==> config.mk <==
export PLATFORM = ihp-sg13g2
export DESIGN_NAME = note_detector
export DESIGN_NICKNAME = d
export VERILOG_FILES = /design/src/rtl/note_detector.sv
export SDC_FILE = /design/constraint.sdc
export NUM_CORES = 1
export LEC_CHECK = 0
export ABC_AREA = 1
export BUFFER_PORTS_ARGS = -buffer_cell sg13g2_buf_1
export CAP_MARGIN = 20
export CORE_MARGIN = 18
export CORE_UTILIZATION = 45
export CTS_CLUSTER_SIZE = 6
export DETAILED_ROUTE_END_ITERATION = 10
export MAX_ROUTING_LAYER = Metal4
export PLACE_DENSITY_LB_ADDON = 0.2
export SETUP_SLACK_MARGIN = 0.2
export SLEW_MARGIN = 20
export SYNTH_ARGS = -nofsm -noshare
export SYNTH_HDL_FRONTEND = slang
export SYNTH_SLANG_ARGS = --single-unit
export TNS_END_PERCENT = 5
==> constraint.sdc <==
create_clock -name clk -period 8.1 [get_ports clk]
set_clock_uncertainty 0.15 [all_clocks]
set_input_delay 1.62 -clock clk [delete_from_list [all_inputs] [get_ports clk]]
set_output_delay 1.62 -clock clk [all_outputs]
set_load 0.005 [all_outputs]
==> src/rtl/note_detector.sv <==
// note_detector: classifies the period of a square-wave tone into one of
// three expected note periods, with candidate confirmation and silence timeout.
`timescale 1ns/1ps

`ifndef DO_4
`define DO_4 191113
`endif
`ifndef RE_4
`define RE_4 170265
`endif
`ifndef MI_4
`define MI_4 151686
`endif
`ifndef T_1s
`define T_1s 50000000
`endif

module note_detector #(
    parameter int N0      = `DO_4,
    parameter int N1      = `RE_4,
    parameter int N2      = `MI_4,
    parameter int TOL     = 64,
    parameter int CONFIRM = 4,
    parameter int TIMEOUT = `T_1s/8
) (
    input  logic       clk,
    input  logic       rst,
    input  logic       ch_in,
    output logic [1:0] note,
    output logic       valid,
    output logic       note_chg
);

    typedef enum logic {SILENT = 1'b0, TRACK = 1'b1} state_t;

    localparam logic [24:0] L_N0      = 25'(N0);
    localparam logic [24:0] L_N1      = 25'(N1);
    localparam logic [24:0] L_N2      = 25'(N2);
    localparam logic [24:0] L_TOL     = 25'(TOL);
    localparam logic [3:0]  L_CONFIRM = 4'(CONFIRM);
    localparam logic [23:0] L_TMO     = 24'(TIMEOUT - 1);

    state_t      r_state, w_state_nxt;
    logic        r_sync1, r_sync2, r_sync3;
    logic        w_rise;
    logic [23:0] r_cnt;
    logic [24:0] w_per;
    logic [1:0]  r_note, w_note_nxt;
    logic [1:0]  r_cand, w_cand_nxt;
    logic [1:0]  w_class;
    logic [3:0]  r_mcnt, w_mcnt_nxt;
    logic        r_note_chg;

    // 25-bit operands so the distance never wraps
    function automatic logic near(input logic [24:0] p, input logic [24:0] n);
        logic [24:0] d;
        d = (p >= n) ? (p - n) : (n - p);
        return d <= L_TOL;
    endfunction

    always_ff @(posedge clk or posedge rst) begin
        if (rst) begin
            r_sync1 <= 1'b0;
            r_sync2 <= 1'b0;
            r_sync3 <= 1'b0;
        end else begin
            r_sync1 <= ch_in;
            r_sync2 <= r_sync1;
            r_sync3 <= r_sync2;
        end
    end

    assign w_rise = r_sync2 & ~r_sync3;

    always_ff @(posedge clk or posedge rst) begin
        if (rst) begin
            r_cnt <= 24'd0;
        end else if (w_rise) begin
            r_cnt <= 24'd0;
        end else if (r_cnt != '1) begin
            r_cnt <= r_cnt + 24'd1;
        end
    end

    assign w_per = {1'b0, r_cnt} + 25'd1;

    always_comb begin
        w_class = 2'd3;
        if (near(w_per, L_N0)) begin
            w_class = 2'd0;
        end else if (near(w_per, L_N1)) begin
            w_class = 2'd1;
        end else if (near(w_per, L_N2)) begin
            w_class = 2'd2;
        end
    end

    always_comb begin
        w_state_nxt = r_state;
        w_note_nxt  = r_note;
        w_cand_nxt  = r_cand;
        w_mcnt_nxt  = r_mcnt;
        case (r_state)
            SILENT: begin
                if (w_rise) begin
                    w_state_nxt = TRACK;
                end
            end
            TRACK: begin
                // a rise on the timeout cycle is still classified
                if (w_rise) begin
                    if (w_class == r_cand) begin
                        if (r_mcnt < L_CONFIRM) begin
                            w_mcnt_nxt = r_mcnt + 4'd1;
                        end
                    end else begin
                        w_cand_nxt = w_class;
                        w_mcnt_nxt = 4'd1;
                    end
                    if (w_mcnt_nxt == L_CONFIRM && w_cand_nxt != r_note) begin
                        w_note_nxt = w_cand_nxt;
                    end
                end else if (r_cnt == L_TMO) begin
                    w_state_nxt = SILENT;
                    w_note_nxt  = 2'd3;
                    w_cand_nxt  = 2'd3;
                    w_mcnt_nxt  = 4'd0;
                end
            end
            default: begin
                w_state_nxt = SILENT;
            end
        endcase
    end

    always_ff @(posedge clk or posedge rst) begin
        if (rst) begin
            r_state    <= SILENT;
            r_note     <= 2'd3;
            r_cand     <= 2'd3;
            r_mcnt     <= 4'd0;
            r_note_chg <= 1'b0;
        end else begin
            r_state    <= w_state_nxt;
            r_note     <= w_note_nxt;
            r_cand     <= w_cand_nxt;
            r_mcnt     <= w_mcnt_nxt;
            r_note_chg <= (w_note_nxt != r_note);
        end
    end

    assign note     = r_note;
    assign valid    = (r_note != 2'd3);
    assign note_chg = r_note_chg;

endmodule

### Word-level counts from Yosys, hierarchy flattened

Cells that the tools add are included.

* register bits after elaboration: 37
* input bits: 3
* output and inout bits: 4
* logic and storage cells: 66

* $add $sub $neg: 9
* $lt $le $gt $ge: 7
* equal/unequal tests: 7
* multiplexer cells: 27
* bitwise gates (word level): 3
* reduce and logical (&&, ||, !) cells: 4

Operators by type and width (count)
* 25-bit by 18-bit greater-or-equal comparator with 1-bit output, second input constant: 3
* 25-bit by 7-bit <= comparator with 1-bit output, second input constant: 3
* 25-bit two-way mux: 3
* 18-bit by 25-bit subtractor with 25-bit output, first input constant: 3
* 25-bit by 18-bit subtractor with 25-bit output, second input constant: 3
* 24-bit two-way mux: 2
* 24-bit by 1-bit adder with 25-bit output, second input constant: 1
* 24-bit by 1-bit adder with 24-bit output, second input constant: 1
* 24-bit by 23-bit equality test with 1-bit output, second input constant: 1
* 4-bit two-way mux: 6
* 24-bit inequality test, second input constant: 1
* 2-bit two-way mux: 11
* 4-bit by 1-bit adder with 4-bit output, second input constant: 1
* 4-bit by 3-bit equality test with 1-bit output, second input constant: 1
* 4-bit by 3-bit < comparator with 1-bit output, second input constant: 1
* 1-bit two-way mux: 4
* 2-bit inequality test: 2
* 2-bit nonzero test: 2
* 2-bit equality test: 1
* 2-bit inequality test, second input constant: 1
* 1-bit inverter: 2
* 1-bit one-hot mux with 2 select lines: 1
* 2-bit AND reduction: 1
* 1-bit AND: 1
* 1-bit logical AND: 1

### Depth between registers and ports, before layout

Gate-level depths: netlist (run 1).

* word-level depth: 17
* gate-level depth with buffers: 34
* mapped depth without buffers: 34

### Worst setup path after synthesis (run 1)

OpenSTA, ideal clock, no wires.

* path type: register -> register
* start: register r_cnt[1]
* end: register r_note_chg (netlist: note_chg)
* library setup time: 0.119 ns
* arrival: 2.866 ns
* data required time: 7.831 ns
* slack: 4.965 ns
* stages on the path, launching flop included: 26
* buffers on the path: 0
* clock period less this slack: 3.135 ns
* cells stage by stage: dfrbpq_1 -> nand3_1 -> nor3_2 -> nand4_1 -> nor3_2 -> nand4_1 -> nor3_2 -> nand3_1 -> nand2_2 -> nor2b_1 -> nand2_2 -> nor3_2 -> nand3b_1 -> nand3_1 -> nand3_1 -> nand2_2 -> nand2_2 -> xnor2_1 -> nor3_2 -> nand2_2 -> nand2_1 -> nand2_1 -> nand2_1 -> nand3_1 -> nand2_1 -> nand2_1

* cells in the longest elaborated chain, start to end: 17
* elaborated cells on any way between the ends: 35
* classes of those cells: add/sub: 7; order compare: 6; eq/ne: 5; mux: 16; reduce/logical: 1

RTL lines
* from (decl): line 46 `logic [23:0] r_cnt;`
* from (signal assigned): line 81 `r_cnt <= r_cnt + 24'd1;`
* 24-bit by 1-bit adder with 25-bit output: line 85 `assign w_per = {1'b0, r_cnt} + 25'd1;`
* 18-bit by 25-bit subtractor with 25-bit output, or another cell as far along: line 57 `d = (p >= n) ? (p - n) : (n - p);`
* 25-bit two-way mux: line 57
* 25-bit by 7-bit <= comparator with 1-bit output: line 58 `return d <= L_TOL;`
* 1-bit two-way mux: line 93 `end else if (near(w_per, L_N2)) begin`
* 2-bit two-way mux: line 91 `end else if (near(w_per, L_N1)) begin`
* 2-bit two-way mux: line 89 `if (near(w_per, L_N0)) begin`
* 2-bit equality test: line 112 `if (w_class == r_cand) begin`
* 4-bit two-way mux or 2-bit two-way mux (tied branches): line 112
* 4-bit two-way mux or 2-bit two-way mux (tied branches): line 111 `if (w_rise) begin`
* 4-bit two-way mux or 2-bit two-way mux (tied branches): line 103 `case (r_state)`
* 4-bit by 3-bit equality test with 1-bit output or 2-bit inequality test (tied branches): line 120 `if (w_mcnt_nxt == L_CONFIRM && w_cand_nxt != r_note) begin`
* 1-bit logical AND: line 120
* 2-bit two-way mux: line 120
* 2-bit two-way mux *: line 111
* 2-bit two-way mux *: line 103
* 2-bit inequality test *: line 148 `r_note_chg <= (w_note_nxt != r_note);`
* to (signal assigned): line 148
* to (decl): line 52 `logic r_note_chg;`

Every way passes the cells marked *; elsewhere a longest branch is shown, timed or not. The select of a mux whose other input is x is not followed.
A chain may end at the register's enable or synchronous reset.

### Final worst setup path (run 1)

Ends and elaborated chain as after synthesis.

==> metrics.md, run 1 <==
| Metric | Value |
|---|---|
| Slowest stage delay, CP | `0.30 ns` |
| Hold WC Path Type | `reg2reg` |
| Vias in the first global route | `3,706` |
| Metal4 wire len | `820 um` |
| Metal2 Wirelength | `6312 um` |
| Top cells by count, synth | `155 x nand2_1, 71 x nor2_1, 70 x inv_1` |
| WP data required | `8.06 ns` |
| CTS clk-pin slew, worst paths | `0.04 ns` |
| Die height | `153 um` |
| Worst R2R End | `note_chg` |
| Worst setup SP type | `register` |
| Metal3 routed WL | `5883 um` |
| Layout area overhead | `3.652%` |
| Setup TNS | `0 ns` |
| All-layer global routing usage | `0.1074` |
| Worst R2R Setup Slack | `4.07 ns` |
| Mean post-synth cell area | `10.77 um2` |
| DR vias/cell | `6.415` |
| Max H-tree Level | `3` |
| Post-CTS setup repair buffer count | `0` |
| Slowest cell on the critical path | `nand4_1` |
| Hold Path Stages | `0` |
| Placed Area | `6238 um2` |
| TritonCTS buffer count | `9` |
| Starting Density | `0.4657` |
| Final Hold Fails | `0` |
| Post-CTS resize count | `0` |
| Routed WL per cell | `21.88 um` |
| Setup WS pre-CTS | `4.155 ns` |
| Synth area leader | `dfrbpq_1` |
| Core area | `13,230 um2` |
| Worst Slack Setup Final | `4.067 ns` |
| Width of the die | `153 um` |
| Fin crit period | `4.033 ns` |
| Final Setup Violations | `0` |
| Iteration-0 DRC count of the detailed router | `296` |
| Clock tree buffer depth | `2` |
| Synth cell types | `23` |
| Post-synthesis cell count | `572` |
| Overflow after GRT | `0` |
| Max Fclk | `247.9 MHz` |
| Period utilization | `0.4979` |
| Fin util | `0.4827` |
| VDD IR max | `1.120 mV` |
| Most common cell in the netlist | `nand2_1` |
| Slew Viols, Final | `0` |
| Diode count | `0` |
| Worst R2R Start | `r_cnt[1]` |
| WL final | `13,020 um` |
| Post-route antenna net violation count | `0` |
| Top cell type's share of synthesized area | `0.2943` |
| Share of cells above drive strength 1 | `0.04706` |
| Status | `finished clean` |
| DR DRC count | `0` |
| Power Density | `65.80 nW/um2` |
| WHS Endpoint | `r_sync2` |
| Well Taps | `0` |
| Dpl cells | `583` |
| Latest clock arrival within the worst-skew pair | `0.23 ns` |
| Nets@finish | `597` |
| Design Power | `0.4201 mW` |
| First-pass GRT wire length | `21,360 um` |
| Cell area after synthesis | `6160 um2` |
| Routability cong. | `0.6794` |
| Hold Buf Count CTS | `0` |
| Pin count of the biggest net entering global routing | `9` |
| 1st-pass router iterations | `5` |
| Post-synthesis sequential area ratio | `0.2943` |
| Most used cell, CP | `nand2_1` |
| Fin cells | `595` |
| P_leak | `439.9 nW` |
| Crit. End Element | `register` |
| Synth top area cells | `dfrbpq_1 29%, nand2_1 18%, nor2_1 8.4%, nand3_1 7.7%, o21ai_1 6.6%` |
| Worst Hold Slack | `0.05014 ns` |
| Most used DFF post-synth | `dfrbpq_1` |
| Clock sink total | `37` |
| Crit path max fanout | `8` |
| Row count | `30` |
| RSZ-0062 raised after global routing | `no` |
| Slew HR | `0.8529` |
| Post-DP HPWL | `10,830 um` |
| Die Area | `23,410 um2` |
| Reg2Reg Depth | `27` |
| Pins over their fanout limit | `0` |
| Top sig layer | `Metal4` |
| Initial antenna violation count | `0` |
| Critical path arrival | `3.99 ns` |
| Mapped Nets | `575` |
| TritonCTS clock tree | `done` |
| Synth Register Bits | `37` |
| CP Class | `reg2reg` |
| Final Cell Area | `6385 um2` |
| CTS root buf | `buf_4` |
| Port-buffer cells | `6` |
| Synth Warn # | `1` |
| Least-Margin Pin Slew | `0.3689 ns` |
| # IOs | `7` |
| Worst Hold Launch | `r_sync1` |
| Via Count | `3,817` |
| Maxcap violations | `0` |
[flip-flops by register name, indices dropped and copies added, names as in the netlist]
name / flops
note: 2
note_chg: 1
r_cand: 2
r_cnt: 24
r_mcnt: 4
r_state: 1
r_sync1: 1
r_sync2: 1
r_sync3: 1
[worst max-delay path by stage]
stage,startpoint,end
finish,r_cnt[1],note_chg
floorplan,r_cnt[1],note_chg
global placement,r_cnt[1],note_chg
global route,r_cnt[1],note_chg
detailed placement,r_cnt[0],note_chg
CTS,r_cnt[1],note_chg
[cell type report]
cell class	count	area (um2)
Multi-Input combinational cell	452	3870
Fill cell	865	6842
Clock inverter	3	16.33
Sequential cell	37	1813
Clock buffer	9	130.6
Inverter	71	388.3
Timing Repair Buffer	23	166.9
[routing by layer]
layer | global-route usage | vias up
Metal1 | - | 1925
Metal2 | 0.1931 | 1747
Metal3 | 0.1238 | 145
Metal4 | 0 | 0
Metal5 | - | -
[placed cells by master (no fill, tap or decap), types with 9 or more instances in the layout]
master	synthesis	final
nand2_1	155	155
inv_1	70	73
nor2_1	71	71
nand3_1	52	52
o21ai_1	45	45
dfrbpq_1	37	37
nor3_1	26	26
buf_1	11	23
a21oi_1	22	22
nand4_1	16	16
nor2b_1	12	12
xnor2_1	11	11
nand2_2	11	11
nand2b_1	10	10
buf_4	0	9
[cell families (layout without fill, tap and decap cells)]
logic type | after synthesis | after routing | share of synthesized area
and+or+nand+nor | 373 | 373 | 0.5013
AOI/OAI and AO/OA | 68 | 68 | 0.1010
buffers and inverters | 83 | 106 | 0.07747
DFF | 37 | 37 | 0.2943
xor gates and xnor gates | 11 | 11 | 0.02592
[critical path: cells and delay by family, from the launching register on]
kind / cells / cell delay, ns
simple gates: 22 / 2.99
buf+inv: 3 / 0.36
flops: 1 / 0.22
xor+xnor: 1 / 0.11
compound gates: 1 / 0.08
[where the power goes]
part	internal, mW	switching, mW	total (mW)
logic	0.0269	0.0472	0.0742
registers	0.258	0.00468	0.262
clock network	0.0418	0.0414	0.0835
No activity file was read; power rests on OpenSTA's default activity.
==> inputs of run 2 (changes only) <==
==> constraint.sdc (replaced) <==
create_clock -name clk -period 4 [get_ports clk]
set_clock_uncertainty 0.15 [all_clocks]
set_input_delay 0.8 -clock clk [delete_from_list [all_inputs] [get_ports clk]]
set_output_delay 0.8 -clock clk [all_outputs]
set_load 0.005 [all_outputs]
==> metrics.md, run 2 (synthesis gave the netlist of run 1 again) <==
| Metric | Value |
|---|---|
| Status | `finished clean` |
| Fin util | `0.5139` |
| Worst R2R Setup Slack | `0.32 ns` |
| Metal2 Wirelength | `7049 um` |
| Well Taps | `0` |
| Final Setup Violations | `0` |
| Pins over their fanout limit | `0` |
| VDD IR max | `1.956 mV` |
| 1st-pass router iterations | `4` |
| Period utilization | `0.9197` |
| Max reg flops | `24` |
| Starting Density | `0.4657` |
| Routed WL per cell | `22.05 um` |
| WL final | `14,120 um` |
| Row count | `30` |
| Slowest stage delay, CP | `0.22 ns` |
| Vias in the first global route | `3,956` |
| All-layer global routing usage | `0.1132` |
| Placed Area | `6318 um2` |
| Fin cells | `640` |
| TritonCTS buffer count | `9` |
| CTS clk-pin slew, worst paths | `0.04 ns` |
| Via Count | `4,022` |
| Least-Margin Pin Slew | `0.3094 ns` |
| Overflow after GRT | `0` |
| Latest clock arrival within the worst-skew pair | `0.22 ns` |
| Worst Slack Setup Final | `0.3210 ns` |
| CTS root buf | `buf_4` |
| Clock tree buffer depth | `2` |
| Port-buffer cells | `6` |
| Fill count | `818` |
| Max Fclk | `271.8 MHz` |
| Maxcap violations | `0` |
| Layout area overhead | `10.34%` |
| Most frequent cells in the layout | `149 x nand2_1, 73 x inv_1, 68 x nor2_1` |
| RSZ-0062 raised after global routing | `yes` |
| WP data required | `3.95 ns` |
| Fin crit period | `3.679 ns` |
| Hold Path Stages | `0` |
| Slew Viols, Final | `0` |
| P_leak | `424.0 nW` |
| Worst Hold Slack | `0.04859 ns` |
| Power Density | `127.3 nW/um2` |
| Critical path arrival | `3.63 ns` |
| Max H-tree Level | `3` |
| Routability cong. | `0.6534` |
| Final Hold Fails | `0` |
| Setup TNS | `0 ns` |
| CP Class | `reg2reg` |
| Core area | `13,230 um2` |
| Metal4 wire len | `926 um` |
| Most used cell, CP | `buf_1` |
| Nets@finish | `642` |
| Hold WC Path Type | `reg2reg` |
| Share of cells above drive strength 1 | `0.07656` |
| Crit. End Element | `register` |
| Reg2Reg Depth | `28` |
| Dpl cells | `594` |
| Leading cell type in the layout, fill and taps excluded | `nand2_1` |
| Slowest cell on the critical path | `nor3_2` |
| First-pass GRT wire length | `22,610 um` |
| DR DRC count | `0` |
| Clock sink total | `37` |
| Worst setup SP type | `register` |
| Post-DP HPWL | `11,310 um` |
| Width of the die | `153 um` |
| DR vias/cell | `6.284` |
| TritonCTS clock tree | `done` |
| Iteration-0 DRC count of the detailed router | `316` |
| Final Cell Area | `6797 um2` |
| Diode count | `0` |
| Slew HR | `0.8766` |
| Post-route antenna net violation count | `0` |
| Pin count of the biggest net entering global routing | `9` |
| Setup WS pre-CTS | `0.1639 ns` |
| Crit path max fanout | `5` |
| Design Power | `0.8651 mW` |
| Die Area | `23,410 um2` |
| Initial antenna violation count | `0` |
| # IOs | `7` |
| Metal3 routed WL | `6140 um` |
| Die height | `153 um` |
| Reg with most FFs | `r_cnt` |
| Largest regs | `r_cnt: 24 flops, r_mcnt: 4 flops` |
-- run 2: cell count changes in the layout (fill, tap and decap cells not counted), sizes merged --
cell and delta:
buf +45
-- run 2: worst paths after layout --
| check | startpoint | to |
|---|---|---|
| worst max-delay path | r_cnt[1] | r_mcnt[0] |
| worst min-delay path | r_sync1 | r_sync2 |
| worst max register to register | r_cnt[1] | r_mcnt[0] |
| worst min register to register | r_sync1 | r_sync2 |
| max in group asynchronous | rst | r_cnt[7] |
| min in group asynchronous | rst | r_cnt[20] |
-- run 2: critical path: cells and delay by family, from the launching register on --
family          cells  cell delay (ns)
simple gates       18             2.25
buf+inv             8             0.76
flops               1             0.21
xor+xnor            1             0.13
compound gates      1             0.05
-- run 2: what timing repair did --
item	CTS	global route
setup buffers	1	33
hold buffers	0	0
resized for setup	0	18
pin swaps	1	21
setup endpoints to repair	3	7
-- run 2: cell type report --
cell class                 count  area (um2)  area share
inverter                      71       388.3     0.05713
clock inverter                 3       16.33    0.002403
timing repair buffer          68       506.2     0.07448
sequential                    37        1816      0.2672
clock buffer                   9       130.6     0.01922
multi-input combinational    452        3939      0.5796
-- run 2: power by group --
part / switching (mW) / internal, mW / total [mW]
Combinational: 0.105 / 0.0609 / 0.165
Clock: 0.0824 / 0.0846 / 0.167
Sequential: 0.00917 / 0.523 / 0.532
Total: 0.196 / 0.669 / 0.865
-- run 2: routing by layer --
layer,part of all wire,track usage,up-vias
Metal1,-,-,2012
Metal2,0.50,0.1959,1852
Metal3,0.43,0.1316,158
Metal4,0.066,0.006078,0
Metal5,0,-,-
